===== src/rtl/ftoi_pipe.sv =====
// ftoi_pipe: three-stage pipelined IEEE-754 single-precision to integer converter.
// Four rounding modes, signed/unsigned targets, saturation with inexact/invalid
// flags, and an opaque tag carried alongside each operation.
//
// Ports:
//   clk, rst            clock, synchronous active-high reset
//   in_valid/in_ready   operand handshake (in_ready is combinational: adv)
//   in_x                IEEE-754 single operand
//   in_rm               00 RTZ, 01 floor, 10 ceil, 11 nearest-even
//   in_uns              1 = unsigned target, 0 = signed target
//   in_tag              opaque tag, returned unchanged on out_tag
//   out_valid/out_ready result handshake
//   out_y               converted integer (W bits)
//   out_nx, out_nv      inexact, invalid (NaN/Inf/out of range)
module ftoi_pipe #(
  parameter int unsigned W     = 32,
  parameter int unsigned TAG_W = 5
) (
  input  logic             clk,
  input  logic             rst,
  input  logic             in_valid,
  output logic             in_ready,
  input  logic [31:0]      in_x,
  input  logic [1:0]       in_rm,
  input  logic             in_uns,
  input  logic [TAG_W-1:0] in_tag,
  output logic             out_valid,
  input  logic             out_ready,
  output logic [W-1:0]     out_y,
  output logic [TAG_W-1:0] out_tag,
  output logic             out_nx,
  output logic             out_nv
);

  // Shift amount is e-126 (unbiased exponent + 1 for the guard position), 0..W.
  localparam int unsigned SHW    = $clog2(W + 2);
  // Fixed-point view of the magnitude: W integer bits over 24 fraction bits.
  localparam int unsigned VW     = W + 24;
  localparam int unsigned E_LO   = 126;
  // Exponents at or above this give |x| >= 2^W (shift >= W+1).
  localparam int unsigned E_BIG  = 127 + W;

  localparam logic [1:0] RM_RTZ = 2'b00;
  localparam logic [1:0] RM_RDN = 2'b01;
  localparam logic [1:0] RM_RUP = 2'b10;
  localparam logic [1:0] RM_RNE = 2'b11;

  localparam logic [W-1:0] SMAX = {1'b0, {(W-1){1'b1}}};
  localparam logic [W-1:0] SMIN = {1'b1, {(W-1){1'b0}}};
  localparam logic [W-1:0] UMAX = {W{1'b1}};

  // Global advance: every stage moves together or holds together.
  logic adv;
  assign adv      = !out_valid || out_ready;
  assign in_ready = adv;

  // ---------------- S1: decode and classify ----------------
  logic [7:0]       d_e;
  logic [22:0]      d_m;
  assign d_e = in_x[30:23];
  assign d_m = in_x[22:0];

  logic             s1_v, s1_s, s1_zero, s1_nan, s1_inf, s1_tiny, s1_big, s1_uns;
  logic [22:0]      s1_m;
  logic [SHW-1:0]   s1_sh;
  logic [1:0]       s1_rm;
  logic [TAG_W-1:0] s1_tag;

  always_ff @(posedge clk) begin
    if (rst) begin
      s1_v <= 1'b0;
    end else if (adv) begin
      s1_v    <= in_valid;
      s1_s    <= in_x[31];
      s1_m    <= d_m;
      s1_zero <= (d_e == 8'd0);
      s1_nan  <= (d_e == 8'hFF) && (d_m != 23'd0);
      s1_inf  <= (d_e == 8'hFF) && (d_m == 23'd0);
      s1_tiny <= (d_e < 8'(E_LO));
      s1_big  <= ({1'b0, d_e} >= 9'(E_BIG));
      s1_sh   <= SHW'(d_e - 8'(E_LO));
      s1_rm   <= in_rm;
      s1_uns  <= in_uns;
      s1_tag  <= in_tag;
    end
  end

  // ---------------- S2: align into integer part + guard + sticky ----------------
  logic [VW-1:0] sv;
  assign sv = VW'({1'b1, s1_m}) << s1_sh;

  logic             s2_v, s2_s, s2_g, s2_st, s2_zero, s2_nan, s2_ovf, s2_uns;
  logic [W-1:0]     s2_ip;
  logic [1:0]       s2_rm;
  logic [TAG_W-1:0] s2_tag;

  always_ff @(posedge clk) begin
    if (rst) begin
      s2_v <= 1'b0;
    end else if (adv) begin
      s2_v    <= s1_v;
      s2_s    <= s1_s;
      s2_zero <= s1_zero;
      s2_nan  <= s1_nan;
      s2_ovf  <= s1_inf || s1_big;
      s2_rm   <= s1_rm;
      s2_uns  <= s1_uns;
      s2_tag  <= s1_tag;
      if (s1_tiny) begin
        // |x| < 0.5: only sticky survives.
        s2_ip <= '0;
        s2_g  <= 1'b0;
        s2_st <= 1'b1;
      end else begin
        s2_ip <= sv[VW-1:24];
        s2_g  <= sv[23];
        s2_st <= |sv[22:0];
      end
    end
  end

  // ---------------- S3: round, negate, saturate ----------------
  logic           inc;
  logic [W:0]     mag;
  logic           lost;
  logic [W-1:0]   y_c;
  logic           nx_c, nv_c;

  assign lost = s2_g | s2_st;

  // Rounding increment on the magnitude.
  always_comb begin
    inc = 1'b0;
    case (s2_rm)
      RM_RTZ:  inc = 1'b0;
      RM_RDN:  inc = s2_s & lost;
      RM_RUP:  inc = ~s2_s & lost;
      RM_RNE:  inc = s2_g & (s2_st | s2_ip[0]);
      default: inc = 1'b0;
    endcase
  end

  // Extra top bit catches a rounding carry out of the W-bit magnitude.
  assign mag = {1'b0, s2_ip} + (W+1)'(inc);

  always_comb begin
    y_c  = '0;
    nx_c = 1'b0;
    nv_c = 1'b0;
    if (!s2_zero) begin
      if (s2_nan) begin
        y_c  = s2_uns ? UMAX : SMAX;
        nv_c = 1'b1;
      end else if (s2_ovf || mag[W]) begin
        nv_c = 1'b1;
        if (s2_s) y_c = s2_uns ? '0 : SMIN;
        else      y_c = s2_uns ? UMAX : SMAX;
      end else if (s2_uns) begin
        if (!s2_s) begin
          y_c  = mag[W-1:0];
          nx_c = lost;
        end else if (mag[W-1:0] == '0) begin
          nx_c = lost;
        end else begin
          nv_c = 1'b1;
        end
      end else if (!s2_s) begin
        if (mag[W-1:0] > SMAX) begin
          y_c  = SMAX;
          nv_c = 1'b1;
        end else begin
          y_c  = mag[W-1:0];
          nx_c = lost;
        end
      end else begin
        if (mag[W-1:0] > SMIN) begin
          y_c  = SMIN;
          nv_c = 1'b1;
        end else begin
          y_c  = W'(~mag[W-1:0] + W'(1));
          nx_c = lost;
        end
      end
    end
  end

  always_ff @(posedge clk) begin
    if (rst) begin
      out_valid <= 1'b0;
      out_y     <= '0;
      out_tag   <= '0;
      out_nx    <= 1'b0;
      out_nv    <= 1'b0;
    end else if (adv) begin
      out_valid <= s2_v;
      out_y     <= y_c;
      out_tag   <= s2_tag;
      out_nx    <= nx_c;
      out_nv    <= nv_c;
    end
  end

endmodule


===== config.mk =====
export PLATFORM = ihp-sg13g2
export DESIGN_NAME = ftoi_pipe
export DESIGN_NICKNAME = d
export VERILOG_FILES = /design/src/rtl/ftoi_pipe.sv
export SDC_FILE = /design/constraint.sdc
export NUM_CORES = 1
export LEC_CHECK = 0
export BUFFER_PORTS_ARGS = -buffer_cell sg13g2_buf_2
export CORE_ASPECT_RATIO = 2
export CORE_MARGIN = 20
export CORE_UTILIZATION = 65
export DETAILED_ROUTE_END_ITERATION = 7
export MAX_ROUTING_LAYER = Metal4
export PLACE_DENSITY = 0.94
export SKIP_LAST_GASP = 1
export SYNTH_ARGS = -nofsm -noshare
export SYNTH_HDL_FRONTEND = slang
export SYNTH_SLANG_ARGS = --single-unit

===== constraint.sdc =====
create_clock -name clk -period 4.6 [get_ports clk]
set_clock_uncertainty 0.2 [all_clocks]
set_input_delay 0 -clock clk [delete_from_list [all_inputs] [get_ports clk]]
set_output_delay 0 -clock clk [all_outputs]
set_load 0.1 [all_outputs]

== After elaboration in Yosys (flattened, before gate mapping) ==
Index checks and enable logic that the tools add are counted.
Word-level totals
  output and inout port bits: 41
  flip-flop bits (word level): 131
Operators by class
  reductions and logical operators: 13
  shift operators: 1
  bitwise gates (word level): 8
  mux-type cells: 30
  eq/ne operators: 4
  $add $sub $neg: 3
  $lt $le $gt $ge: 4
Operator list (count)
  $mux 32: 11
  $shl 24x6->56: 1
  $add 32x1->33: 1
  $add 32x1->32 const B: 1
  $gt 32x31->1 const B: 1
  $gt 32x32->1 const B: 1
  $logic_not 32->1: 1
  $not 32->32: 1
  $logic_not 23->1: 1
  $reduce_bool 23->1: 1
  $reduce_or 23->1: 1
  $mux 1: 18
  $eq 8x8->1 const B: 1
  $ge 8x8->1 const B: 1
  $logic_not 8->1: 1
  $lt 8x7->1 const B: 1
  $sub 6x6->6 const B: 1
  $eq 2x2->1 const B: 2
  $pmux 1 s4: 1
  $and 1x1->1: 3
  $logic_or 1x1->1: 3
  $eq 2x1->1 const B: 1
  $logic_and 1x1->1: 2
  $logic_not 2->1: 1
  other kinds (4): 6

== Logic depth before layout (Yosys ltp) ==
Gate-level depths: netlist (run 1).
  depth in word-level cells: 12
  depth in mapped cells: 14
  depth with buffers taken out: 10

== Worst setup path after synthesis (run 1) ==
OpenSTA, ideal clock, no wires.
  path type: register -> register
  start: register s2_ip[13]
  end: register out_y[12]
  path buffers: 3
  cell stages (with the launch flop): 14
  setup slack: 2.641 ns
  arrival: 1.632 ns
  cell sequence: dfrbpq_1 > buf_8 > nand3_1 > or3_1 > buf_2 > or3_1 > or2_1 > a22oi_1 > o21ai_1 > and2_1 > buf_4 > nor4_1 > nor4_2 > a22oi_1
Between the ends
  longest elaborated chain between the ends: 8
RTL lines
  start, declared: line 93  | logic [W-1:0] s2_ip;
  start signal, assigned: line 115  | s2_ip <= sv[VW-1:24];
  $add 32x1->33 (*): line 144  | assign mag = {1'b0, s2_ip} + (W+1)'(inc);
  $gt 32x31->1 / $gt 32x32->1 (equally long branches): line 168, 176
  $mux 32, on equally long branches: line 168, 176
  $mux 32: line 167  | end else if (!s2_s) begin
  $mux 32: line 158  | end else if (s2_uns) begin
  $mux 32 (*): line 154  | end else if (s2_ovf || mag[W]) begin
  $mux 32 (*): line 151  | if (s2_nan) begin
  $mux 32 (*): line 150  | if (!s2_zero) begin
  end signal, assigned: line 196  | out_y <= y_c;
  end, declared: line 29  | output logic [W-1:0] out_y,
Every way passes the cells marked *; elsewhere a longest branch is shown, timed or not.
A chain may end at the register's enable or synchronous reset.

== Worst setup path in the final report (run 1) ==
  start: register s2_ip[1]
  end: register out_y[31]
Between the ends
  longest elaborated chain between the ends: 9
RTL lines
  $add 32x1->33 (*): line 144
  $not 32->32: line 180  | y_c = W'(~mag[W-1:0] + W'(1));
  $add 32x1->32: line 180
  $mux 32: line 176  | if (mag[W-1:0] > SMIN) begin
  $mux 32: line 167
  $mux 32: line 158
  $mux 32 (*): line 154
  $mux 32 (*): line 151
  $mux 32 (*): line 150
Marks and branches as above.

==> reports/results.tsv, run 1 <==
stage	metric	value	unit
status	status	finished with violations	
status	failing checks	fanout limit	
timing	RSZ-0062 raised after global routing	false	
floorplanning	Rows	58	
yosys	Distinct cells, synth	37	
hold_path	HP Class	in2reg	
timing	Tightest Pin Transition	0.6439	ns
floorplanning	tap cells	0	
timing	max-slew violations	0	
job	max_cap viols	0	
worst_setup_path	Crit Path Class	reg2reg	
drt	Initial DRC Count	1261	
floorplanning	Die Area	0.03969	mm^2
drt	via count	10090	
pwr	PwrDens	223.1	mW/mm^2
pwr	leak pwr	437.1	nW
cts	root buffer cell	buf_8	
final_layout	fin nets	1400	
global_route	vias in the first global route	9148	
yosys	top cells by area, synth	dfrbpq_1 (40%), mux2_1 (14%), o21ai_1 (6.7%)	
worst_setup_path	critical path launch point type	register	
cts	TritonCTS buffer count	49	
drt	DR WL Metal3	14800	um
pwr	Tot Pwr	4.522	mW
drt	total wire length	47270	um
final_layout	Area Growth Syn to Fin	26.00	%
yosys	area leader, netlist	dfrbpq_1	
cts	clk sinks	131	
final_layout	layout cell share with drive strength beyond 1	0.1105	
floorplanning	I/O pins	85	
pwr	Peak supply drop	2.691	mV
timing	fin crit share	0.6543	
worst_setup_path	critical path fanouts, max	8	
final_layout	# diodes	0	
drt	drt first pass iters	5	
cts	register clock-pin slew on the reported worst setup and hold paths	0.03	ns
drt	WL/cell	34.83	um
placement	Detailed Place HPWL	27960	um
cts	CTS Buffer Depth	3	
drt	remaining routing DRC violations	0	
floorplanning	core area	0.02431	mm^2
cts	CTS tree	built	
yosys	share of the synthesized area in the top cell type	0.3990	
timing	Worst slew margin	0.7432	
timing	Min Clock Period, post-route	3.010	ns
drt	Metal2 WL	22560	um
timing	Fin. Hold Viols	0	
global_route	initial antenna violation count	0	
timing	setup TNS	0	ns
worst_setup_path	CP arrival	3.06	ns
cts	Clk Latency, worst-skew pair	0.38	ns
yosys	syn_area_per_cell	15.63	um^2
timing	Max Freq	332.3	MHz
worst_setup_path	Worst Setup End Kind	register	
worst_setup_path	WP data required	4.65	ns
yosys	synthesized instance count	1029	
yosys	Synth Register Bits	131	
yosys	post-synthesis sequential area ratio	0.3990	
global_route	gr ovfl total	0	
yosys	top-count cell post-synth	dfrbpq_1	
cts	total setup buffers inserted after CTS	0	
timing	Final Setup Violations	0	
yosys	Yosys warnings	1	
timing	WHS	0.04625	ns
placement	Buffers on Ports	84	
floorplanning	die width	151.2	um
global_route	largest net degree at the start of global routing	17	
global_route	GRT Util Overall	0.2251	
drt	Avg Vias per Cell	7.435	
drt	Metal4 WL	9910	um
global_route	first-pass GRT wire length	70570	um
cts	H-Tree Level Count	5	
yosys	ys flop type	dfrbpq_1	
yosys	Post-Syn Area	0.01608	mm^2
drt	ANT nets after route	0	
timing	max-fanout violation count	1	
floorplanning	Die H	262.5	um
floorplanning	Initial Utilization	0.6617	
yosys	synth cell count leaders	dfrbpq_1 (131), mux2_1 (127), o21ai_1 (119)	
final_layout	post-layout util	0.8337	
placement	RD Place Congestion	0.7598	
-- state kept, by name, summed over array words and instances, names as in the netlist, 2 cells and up --
name     count
out_y       32
s2_ip       32
s1_m        23
s1_sh        6
out_tag      5
s1_tag       5
s2_tag       5
s1_rm        2
s2_rm        2
-- critical path, stage by stage (launching register included) --
cell and delay, ns:
dfrbpq_1 0.19, buf_1 0.17, nand4_1 0.33, nor4_1 0.22, o21ai_1 0.27, buf_1 0.18
o21ai_1 0.20, a22oi_1 0.12, o21ai_1 0.16, o21ai_1 0.19, a21o_1 0.15, a21oi_1 0.09
dlygate4sd3_1 0.40
-- final timing paths --
check | start | endpoint | slack [ns] | cells after the start
setup / recovery | s2_ip[1] | out_y[31] | 1.59 | 12
setup reg to reg | s2_ip[1] | out_y[31] | 1.59 | 12
hold reg to reg | out_y[0] | out_y[0] | 0.08 | 2
hold / removal | in_x[22] | s1_m[22] | 0.05 | 3
-- per-stage QoR --
step	std cells	area (um^2)	worst slack, ns
6_report	1357	20270	1.590
3_3_place_gp	1218	17330	1.965
5_1_grt	1357	20270	1.493
4_1_cts	1357	20270	1.782
2_1_floorplan	1159	17030	2.641
3_5_place_dp	1218	17330	1.915
-- power by group --
| part | total (mW) | switching, mW | internal [mW] |
|---|---|---|---|
| clock | 1.49 | 0.460 | 1.03 |
| combinational | 1.19 | 0.766 | 0.419 |
| sequential | 1.84 | 0.107 | 1.74 |
| total | 4.52 | 1.33 | 3.19 |
-- layer usage --
| metal | track usage | share of wire |
|---|---|---|
| Metal2 | 0.4602 | 0.48 |
| Metal3 | 0.1684 | 0.31 |
| Metal4 | 0.06581 | 0.21 |
| Metal5 | - | 0 |
-- area by class of cell --
type,instances,area (um^2)
Multi-Input combinational cell,761,8466
Sequential cell,131,6418
Fill cell,821,4042
Timing Repair Buffer,240,2684
Clock buffer,49,1504
Tie cell,131,950.7
Inverter,42,228.6
Clock inverter,3,16.33
-- cell families after synthesis --
group,after synthesis,share of synthesized area
and+or+nand+nor,338,0.1865
AOI/OAI and AO/OA,255,0.1595
buffers and inverters,136,0.07423
DFF,131,0.3990
muxes,127,0.1433
xor gates and xnor gates,41,0.03700
other,1,0.0004513
-- placed cells by master, fill, tap and decap left out, types with 3 or more instances in the layout --
cell | netlist | final
dfrbpq_1 | 131 | 131
tiehi | 1 | 131
mux2_1 | 127 | 127
o21ai_1 | 119 | 119
nand2_1 | 104 | 104
dlygate4sd3_1 | 0 | 87
buf_2 | 10 | 84
buf_1 | 65 | 69
a22oi_1 | 60 | 60
nor2_1 | 55 | 55
inv_1 | 42 | 45
a21oi_1 | 45 | 45
buf_8 | 14 | 33
xnor2_1 | 31 | 31
nor3_1 | 27 | 27
nand3_1 | 21 | 21
and2_1 | 21 | 21
nor2b_1 | 19 | 19
nand2b_1 | 19 | 19
nor4_1 | 18 | 18
buf_16 | 0 | 16
a221oi_1 | 14 | 14
a21o_1 | 13 | 13
or2_1 | 12 | 12
nand4_1 | 10 | 10
xor2_1 | 10 | 10
and3_1 | 6 | 6
nand3b_1 | 5 | 5
nor4_2 | 5 | 5
a21oi_2 | 4 | 4
or4_1 | 4 | 4
nor2_2 | 4 | 4
or3_1 | 3 | 3
-- what timing repair did --
| item | 4_1_cts | 5_1_grt |
|---|---|---|
| hold buffers | 87 | 0 |
| endpoints found under the hold margin | 77 | 0 |
| gates resized for setup | 0 | 0 |
No activity file was read; power rests on OpenSTA's default activity.
==> run 2: changes to the inputs <==
Settings changed: CORE_UTILIZATION 65 to 55, PLACE_DENSITY 0.94 to 0.85.
Clock period 4.6 ns to 2.7 ns, I/O delays scaled along.
==> run 2 against run 1 <==
  * The flow still finishes with violations (fanout limit)
  * Routed wire length is 14% lower
  * Clock-buffer cell count stayed put
  * Register-to-register slack worse by 1.4 ns
  * Sequential share of layout area is 0.16 points lower
  * Fmax grew 19%
==> reports/results.tsv, run 2 (synthesized netlist as in run 1, its figures left out) <==
stage	metric	value	unit	change
status	status	finished with violations		
status	failing checks	fanout limit		
timing	Final Setup Violations	0		unchanged
floorplanning	Die Area	0.04536	mm^2	+14%
cts	cts repair resizes	0		unchanged
final_layout	Final Instance Area	0.02037	mm^2	+0.51%
drt	remaining routing DRC violations	0		unchanged
drt	Avg Vias per Cell	6.759		-9.1%
final_layout	register area	0.006418	mm^2	unchanged
drt	WL/cell	29.55	um	-15%
floorplanning	Rows	63		+8.6%
placement	Buffers on Ports	84		unchanged
worst_setup_path	critical path fanouts, max	8		unchanged
final_layout	# diodes	0		unchanged
pwr	leak pwr	671.1	nW	+54%
worst_setup_path	critical path launch point type	register		
timing	WHS	0.05292	ns	+0.006670 ns
global_route	vias in the first global route	8538		-6.7%
cts	H-Tree Level Count	5		unchanged
cts	TritonCTS buffer count	49		unchanged
global_route	initial antenna violation count	0		unchanged
placement	area post-placement	0.01742	mm^2	+0.52%
final_layout	layout cell share with drive strength beyond 1	0.1122		+0.001707
drt	via count	9273		-8.1%
timing	Worst slew margin	0.8385		+0.09528
cts	root buffer cell	buf_8		
floorplanning	I/O pins	85		unchanged
floorplanning	die width	160.9	um	+6.4%
pwr	PwrDens	370.9	mW/mm^2	+66%
final_layout	fillcell total	1323		+61%
timing	Min Clock Period, post-route	2.536	ns	-0.4739 ns
cts	Clk Latency, worst-skew pair	0.37	ns	about the same
timing	max-fanout violation count	1		unchanged
worst_setup_path	Crit Path Class	reg2reg		
final_layout	area of the multi-input gates	0.008466	mm^2	unchanged
floorplanning	tap cells	0		unchanged
timing	Tightest Pin Transition	0.4050	ns	-0.2389 ns
timing	max-slew violations	0		unchanged
global_route	first-pass GRT wire length	61340	um	-13%
drt	drt first pass iters	5		unchanged
global_route	largest net degree at the start of global routing	17		unchanged
timing	RSZ-0062 raised after global routing	false		
final_layout	Top Registers	out_y: 32 flops, s2_ip: 32 flops, s1_m: 23 flops		
job	max_cap viols	0		unchanged
floorplanning	Die H	281.8	um	+7.4%
cts	CTS Buffer Depth	3		unchanged
worst_setup_path	WP data required	2.74	ns	-1.91 ns
cts	register clock-pin slew on the reported worst setup and hold paths	0.03	ns	about the same
drt	total wire length	40540	um	-14%
drt	Initial DRC Count	868		-31%
floorplanning	Initial Utilization	0.5606		-0.1011
final_layout	Area Growth Syn to Fin	26.64	%	
timing	fin crit share	0.9391		+0.2849
global_route	GRT Util Overall	0.1659		-0.05912
worst_setup_path	CP arrival	2.58	ns	-0.48 ns
drt	ANT nets after route	0		unchanged
floorplanning	core area	0.02869	mm^2	+18%
hold_path	HP Class	in2reg		
timing	Max Freq	394.4	MHz	+19%
final_layout	commonest cells after routing, fill and taps aside	dfrbpq_1 (131), tiehi (131), mux2_1 (127)		
placement	RD Place Congestion	0.7701		+1.4%
cts	CTS tree	built		
final_layout	fin nets	1415		+1.1%
global_route	gr ovfl total	0		unchanged
timing	setup TNS	0	ns	unchanged
worst_setup_path	Worst Setup End Kind	register		
timing	Fin. Hold Viols	0		unchanged
cts	clk sinks	131		unchanged
pwr	Peak supply drop	7.463	mV	+180%
placement	Detailed Place HPWL	28740	um	+2.8%
-- run 2: changes by cell type in the layout (fill, tap and decap cells not counted) --
cell / previous run / this run
buf_1: 69 / 82
dlygate4sd3_1: 87 / 85
buf_2: 84 / 87
buf_4: 0 / 1
-- run 2: stage by stage --
step	cells	total power, mW	worst slack (ns)	utilization
2_1_floorplan	1159	4.547	0.7413	-
3_3_place_gp	1230	4.898	0.2435	0.6070
3_5_place_dp	1230	4.931	0.1678	0.6070
4_1_cts	1367	7.498	0.1462	0.7084
5_1_grt	1372	7.814	0.03613	0.7100
6_report	1372	7.556	0.1643	0.7100
-- run 2: repair_timing --
item,in CTS,in global routing
setup endpoints to repair,0,7
endpoints found under the hold margin,79,0
setup buffers,0,5
hold buffers,85,0
-- run 2: worst max-delay path: stages (launching register included) --
cell and delay (ns):
dfrbpq_1 0.26, nand4_1 0.31, nor4_2 0.18, o21ai_1 0.17, o21ai_1 0.15, nor3_2 0.08, o21ai_1 0.33, a21oi_2 0.25
buf_1 0.20, a221oi_1 0.18, o21ai_1 0.08
-- run 2: report_power, final --
group | switching (mW) | internal, mW | total (mW)
clock network | 0.740 | 1.76 | 2.50
registers | 0.170 | 2.96 | 3.13
logic | 1.21 | 0.717 | 1.93
total | 2.12 | 5.43 | 7.56
-- run 2: path summary, 6_finish.rpt --
check | from | endpoint | slack [ns] | cells past startpoint
worst max-delay path | s2_ip[7] | out_y[25] | 0.16 | 10
worst min-delay path | in_x[23] | s1_sh[0] | 0.05 | 4
worst max register to register | s2_ip[7] | out_y[25] | 0.16 | 10
worst min register to register | out_y[20] | out_y[20] | 0.08 | 2
-- run 2: metal layers --
metal   part of all wire  global-route usage  wire (um)
Metal2              0.51              0.3381      20750
Metal3              0.30              0.1231      12330
Metal4              0.18             0.04882       7455
Metal5                 0                   -          0
-- run 2: layout make-up --
class | instances | area share
timing repair buffer | 255 | 0.1368
sequential | 131 | 0.3150
tie | 131 | 0.04667
clock buffer | 49 | 0.07384
clock inverter | 3 | 0.0008016
multi-input combinational | 761 | 0.4156
inverter | 42 | 0.01122
==> run 3: changes to the inputs <==
Settings changed: CELL_PAD_IN_SITES_DETAIL_PLACEMENT set to 1, CELL_PAD_IN_SITES_GLOBAL_PLACEMENT set to 1, CORE_UTILIZATION 55 to 44, GPL_TIMING_DRIVEN set to 1.
==> run 3 against run 2 <==
  * The flow still finishes with violations (fanout limit)
  * Worst setup slack improved by 0.016 ns
  * Power increased by 1.0%
  * Clock-buffer cell count unchanged
  * Hold slack improved by 0.025 ns
  * Sequential share of layout area decreased by 0.10 points
  * Flip-flop and latch count unchanged
  * Fmax increased by 0.64%
  * Critical endpoint is now out_y[1]
  * Largest cell class unchanged
  * Largest power group unchanged
==> reports/results.tsv, run 3 (synthesized netlist as in run 1, its figures left out) <==
stage	metric	value	unit	change
floorplanning	Rows	70		+11%
drt	via count	9200		-0.79%
timing	Max Freq	396.9	MHz	+0.64%
timing	fin crit share	0.9332		-0.005927
final_layout	Area Growth Syn to Fin	27.06	%	
cts	TritonCTS buffer count	49		unchanged
floorplanning	Initial Utilization	0.4507		-0.1099
worst_setup_path	CP arrival	2.57	ns	about the same
hold_path	hold_sp	out_y[14]		
drt	drt first pass iters	5		unchanged
drt	Initial DRC Count	853		-1.7%
pwr	Peak supply drop	8.221	mV	+10%
worst_setup_path	slowest stage delay, CP	0.33	ns	about the same
timing	Final Setup Violations	0		unchanged
final_layout	commonest cells after routing, fill and taps aside	dfrbpq_1 (131), tiehi (131), mux2_1 (127)		
hold_path	Hold Path Stages	2		-2
placement	Detailed Place HPWL	32510	um	+13%
global_route	busiest grt layer	Metal2		
floorplanning	core area	0.03569	mm^2	+24%
global_route	GRT Util Overall	0.1547		-0.01121
global_route	initial antenna violation count	0		unchanged
global_route	vias in the first global route	8820		+3.3%
floorplanning	die width	175.2	um	+8.9%
worst_setup_path	Slowest cell on crit path	nor4_1		
drt	ANT nets after route	0		unchanged
status	status	finished with violations		
drt	WL/cell	33.31	um	+13%
worst_setup_path	Reg2Reg Depth	12		+2
worst_setup_path	Worst Setup End Kind	register		
cts	Clk Latency, worst-skew pair	0.37	ns	about the same
final_layout	post-layout util	0.5726		-0.1373
floorplanning	I/O pins	85		unchanged
worst_setup_path	CP most frequent cell	o21ai_1		
worst_setup_path	Crit Path Class	reg2reg		
pwr	PwrDens	373.5	mW/mm^2	+0.70%
job	max_cap viols	0		unchanged
worst_setup_path	R2R Setup Slk	0.18	ns	+0.02 ns
drt	total wire length	45930	um	+13%
timing	max-fanout violation count	1		unchanged
status	failing checks	fanout limit		
global_route	Metal3 usage	0.1135		-0.009632
timing	Fin. Hold Viols	0		unchanged
final_layout	layout cell share with drive strength beyond 1	0.1131		+0.0008806
timing	Tightest Pin Transition	0.4530	ns	+0.04805 ns
timing	Min Clock Period, post-route	2.520	ns	-0.01600 ns
cts	H-Tree Level Count	5		unchanged
hold_path	Hold EP	out_y[14]		
timing	max-slew violations	0		unchanged
cts	CTS tree	built		
final_layout	fin nets	1422		+0.49%
cts	register clock-pin slew on the reported worst setup and hold paths	0.03	ns	about the same
cts	root buffer cell	buf_8		
worst_setup_path	critical path fanouts, max	8		unchanged
final_layout	Top Registers	out_y: 32 flops, s2_ip: 32 flops, s1_m: 23 flops		
pwr	leak pwr	953.3	nW	+42%
cts	clk sinks	131		unchanged
final_layout	fillcell total	2398		+81%
worst_setup_path	Reg-to-Reg End	out_y[1]		
global_route	first-pass GRT wire length	67890	um	+11%
cts	CTS Buffer Depth	3		unchanged
worst_setup_path	Reg-to-Reg Start	s2_ip[21]		
floorplanning	Die Area	0.05438	mm^2	+20%
worst_setup_path	critical path cell sequence	buf_1 -> nor4_1 -> nor2b_1 -> and2_1 -> o21ai_1 -> a22oi_1 -> o21ai_1 -> a21oi_2 -> buf_2 -> a21oi_1 -> o21ai_1 -> a21o_1		
timing	setup TNS	0	ns	unchanged
worst_setup_path	critical path launch point type	register		
global_route	largest net degree at the start of global routing	17		unchanged
global_route	Metal2 Usage GRT	0.3314		-0.006694
hold_path	HP Class	reg2reg		
global_route	Metal4 capacity usage during global routing	0.03118		-0.01764
floorplanning	tap cells	0		unchanged
placement	Buffers on Ports	84		unchanged
floorplanning	Die H	310.4	um	+10%
global_route	gr ovfl total	0		unchanged
worst_setup_path	WP data required	2.75	ns	about the same
final_layout	# diodes	0		unchanged
drt	Avg Vias per Cell	6.672		-1.3%
drt	remaining routing DRC violations	0		unchanged
timing	Worst slew margin	0.8193		-0.01916
placement	RD Place Congestion	0.6400		-17%
timing	RSZ-0062 raised after global routing	false		
==> run 3: critical path, delay by kind of cell, from the launching register on <==
family | cells | cell delay [ns]
AOI/OAI and AO/OA | 7 | 0.95
buffers and inverters | 2 | 0.36
DFF | 1 | 0.18
and+or+nand+nor | 3 | 0.70
==> run 3: layout make-up <==
class | count | area [um^2] | area share
multi-input combinational | 761 | 8471 | 0.4145
clock inverter | 3 | 16.33 | 0.0007990
timing repair buffer | 262 | 2849 | 0.1394
tie | 131 | 950.7 | 0.04652
inverter | 42 | 228.6 | 0.01119
sequential | 131 | 6418 | 0.3140
clock buffer | 49 | 1504 | 0.07360
==> run 3: how the worst max path moves through the flow <==
stage | start | end | slack, ns | depth (start not counted)
floorplan | s2_ip[13] | out_y[12] | 0.74 | 13
global placement | s2_ip[7] | out_y[1] | 0.31 | 12
detailed placement | s2_ip[7] | out_y[20] | 0.22 | 11
CTS | s2_ip[7] | out_y[20] | 0.17 | 11
global route | s2_ip[2] | out_y[10] | 0.05 | 11
finish | s2_ip[21] | out_y[1] | 0.18 | 12
==> run 3: power by group <==
group	internal, mW	switching (mW)	total (mW)
Sequential	2.96	0.165	3.13
Clock	1.76	0.756	2.51
Combinational	0.721	1.27	1.99
==> run 3: what timing repair did <==
action / 4_1_cts / 5_1_grt
setup buffers: 0 / 1
endpoints found under the hold margin: 77 / 0
hold buffers: 86 / 0
endpoints found under the setup margin: 0 / 2
gates resized for setup: 0 / 1
==> run 3: per-stage QoR <==
stage                     cells  power [mW]  hold slack (ns)  worst slack [ns]  instance area (um^2)
after floorplan            1159       4.547          -0.1178            0.7413                 17030
after global placement     1240       4.945         -0.03169            0.3090                 17500
after detailed placement   1240       4.987         -0.02254            0.2203                 17500
after CTS                  1378       7.586          0.02113            0.1684                 20420
after global routing       1379       7.904          0.07609           0.04878                 20440
final                      1379       7.634          0.07817            0.1803                 20440
==> run 3: per-layer routing <==
| layer | part of all wire | vias to the layer above | routed length [um] |
|---|---|---|---|
| Metal5 | 0 | - | 0 |
| Metal4 | 0.12 | 0 | 5615 |
| Metal3 | 0.30 | 500 | 13810 |
| Metal2 | 0.58 | 4400 | 26510 |
| Metal1 | - | 4300 | - |
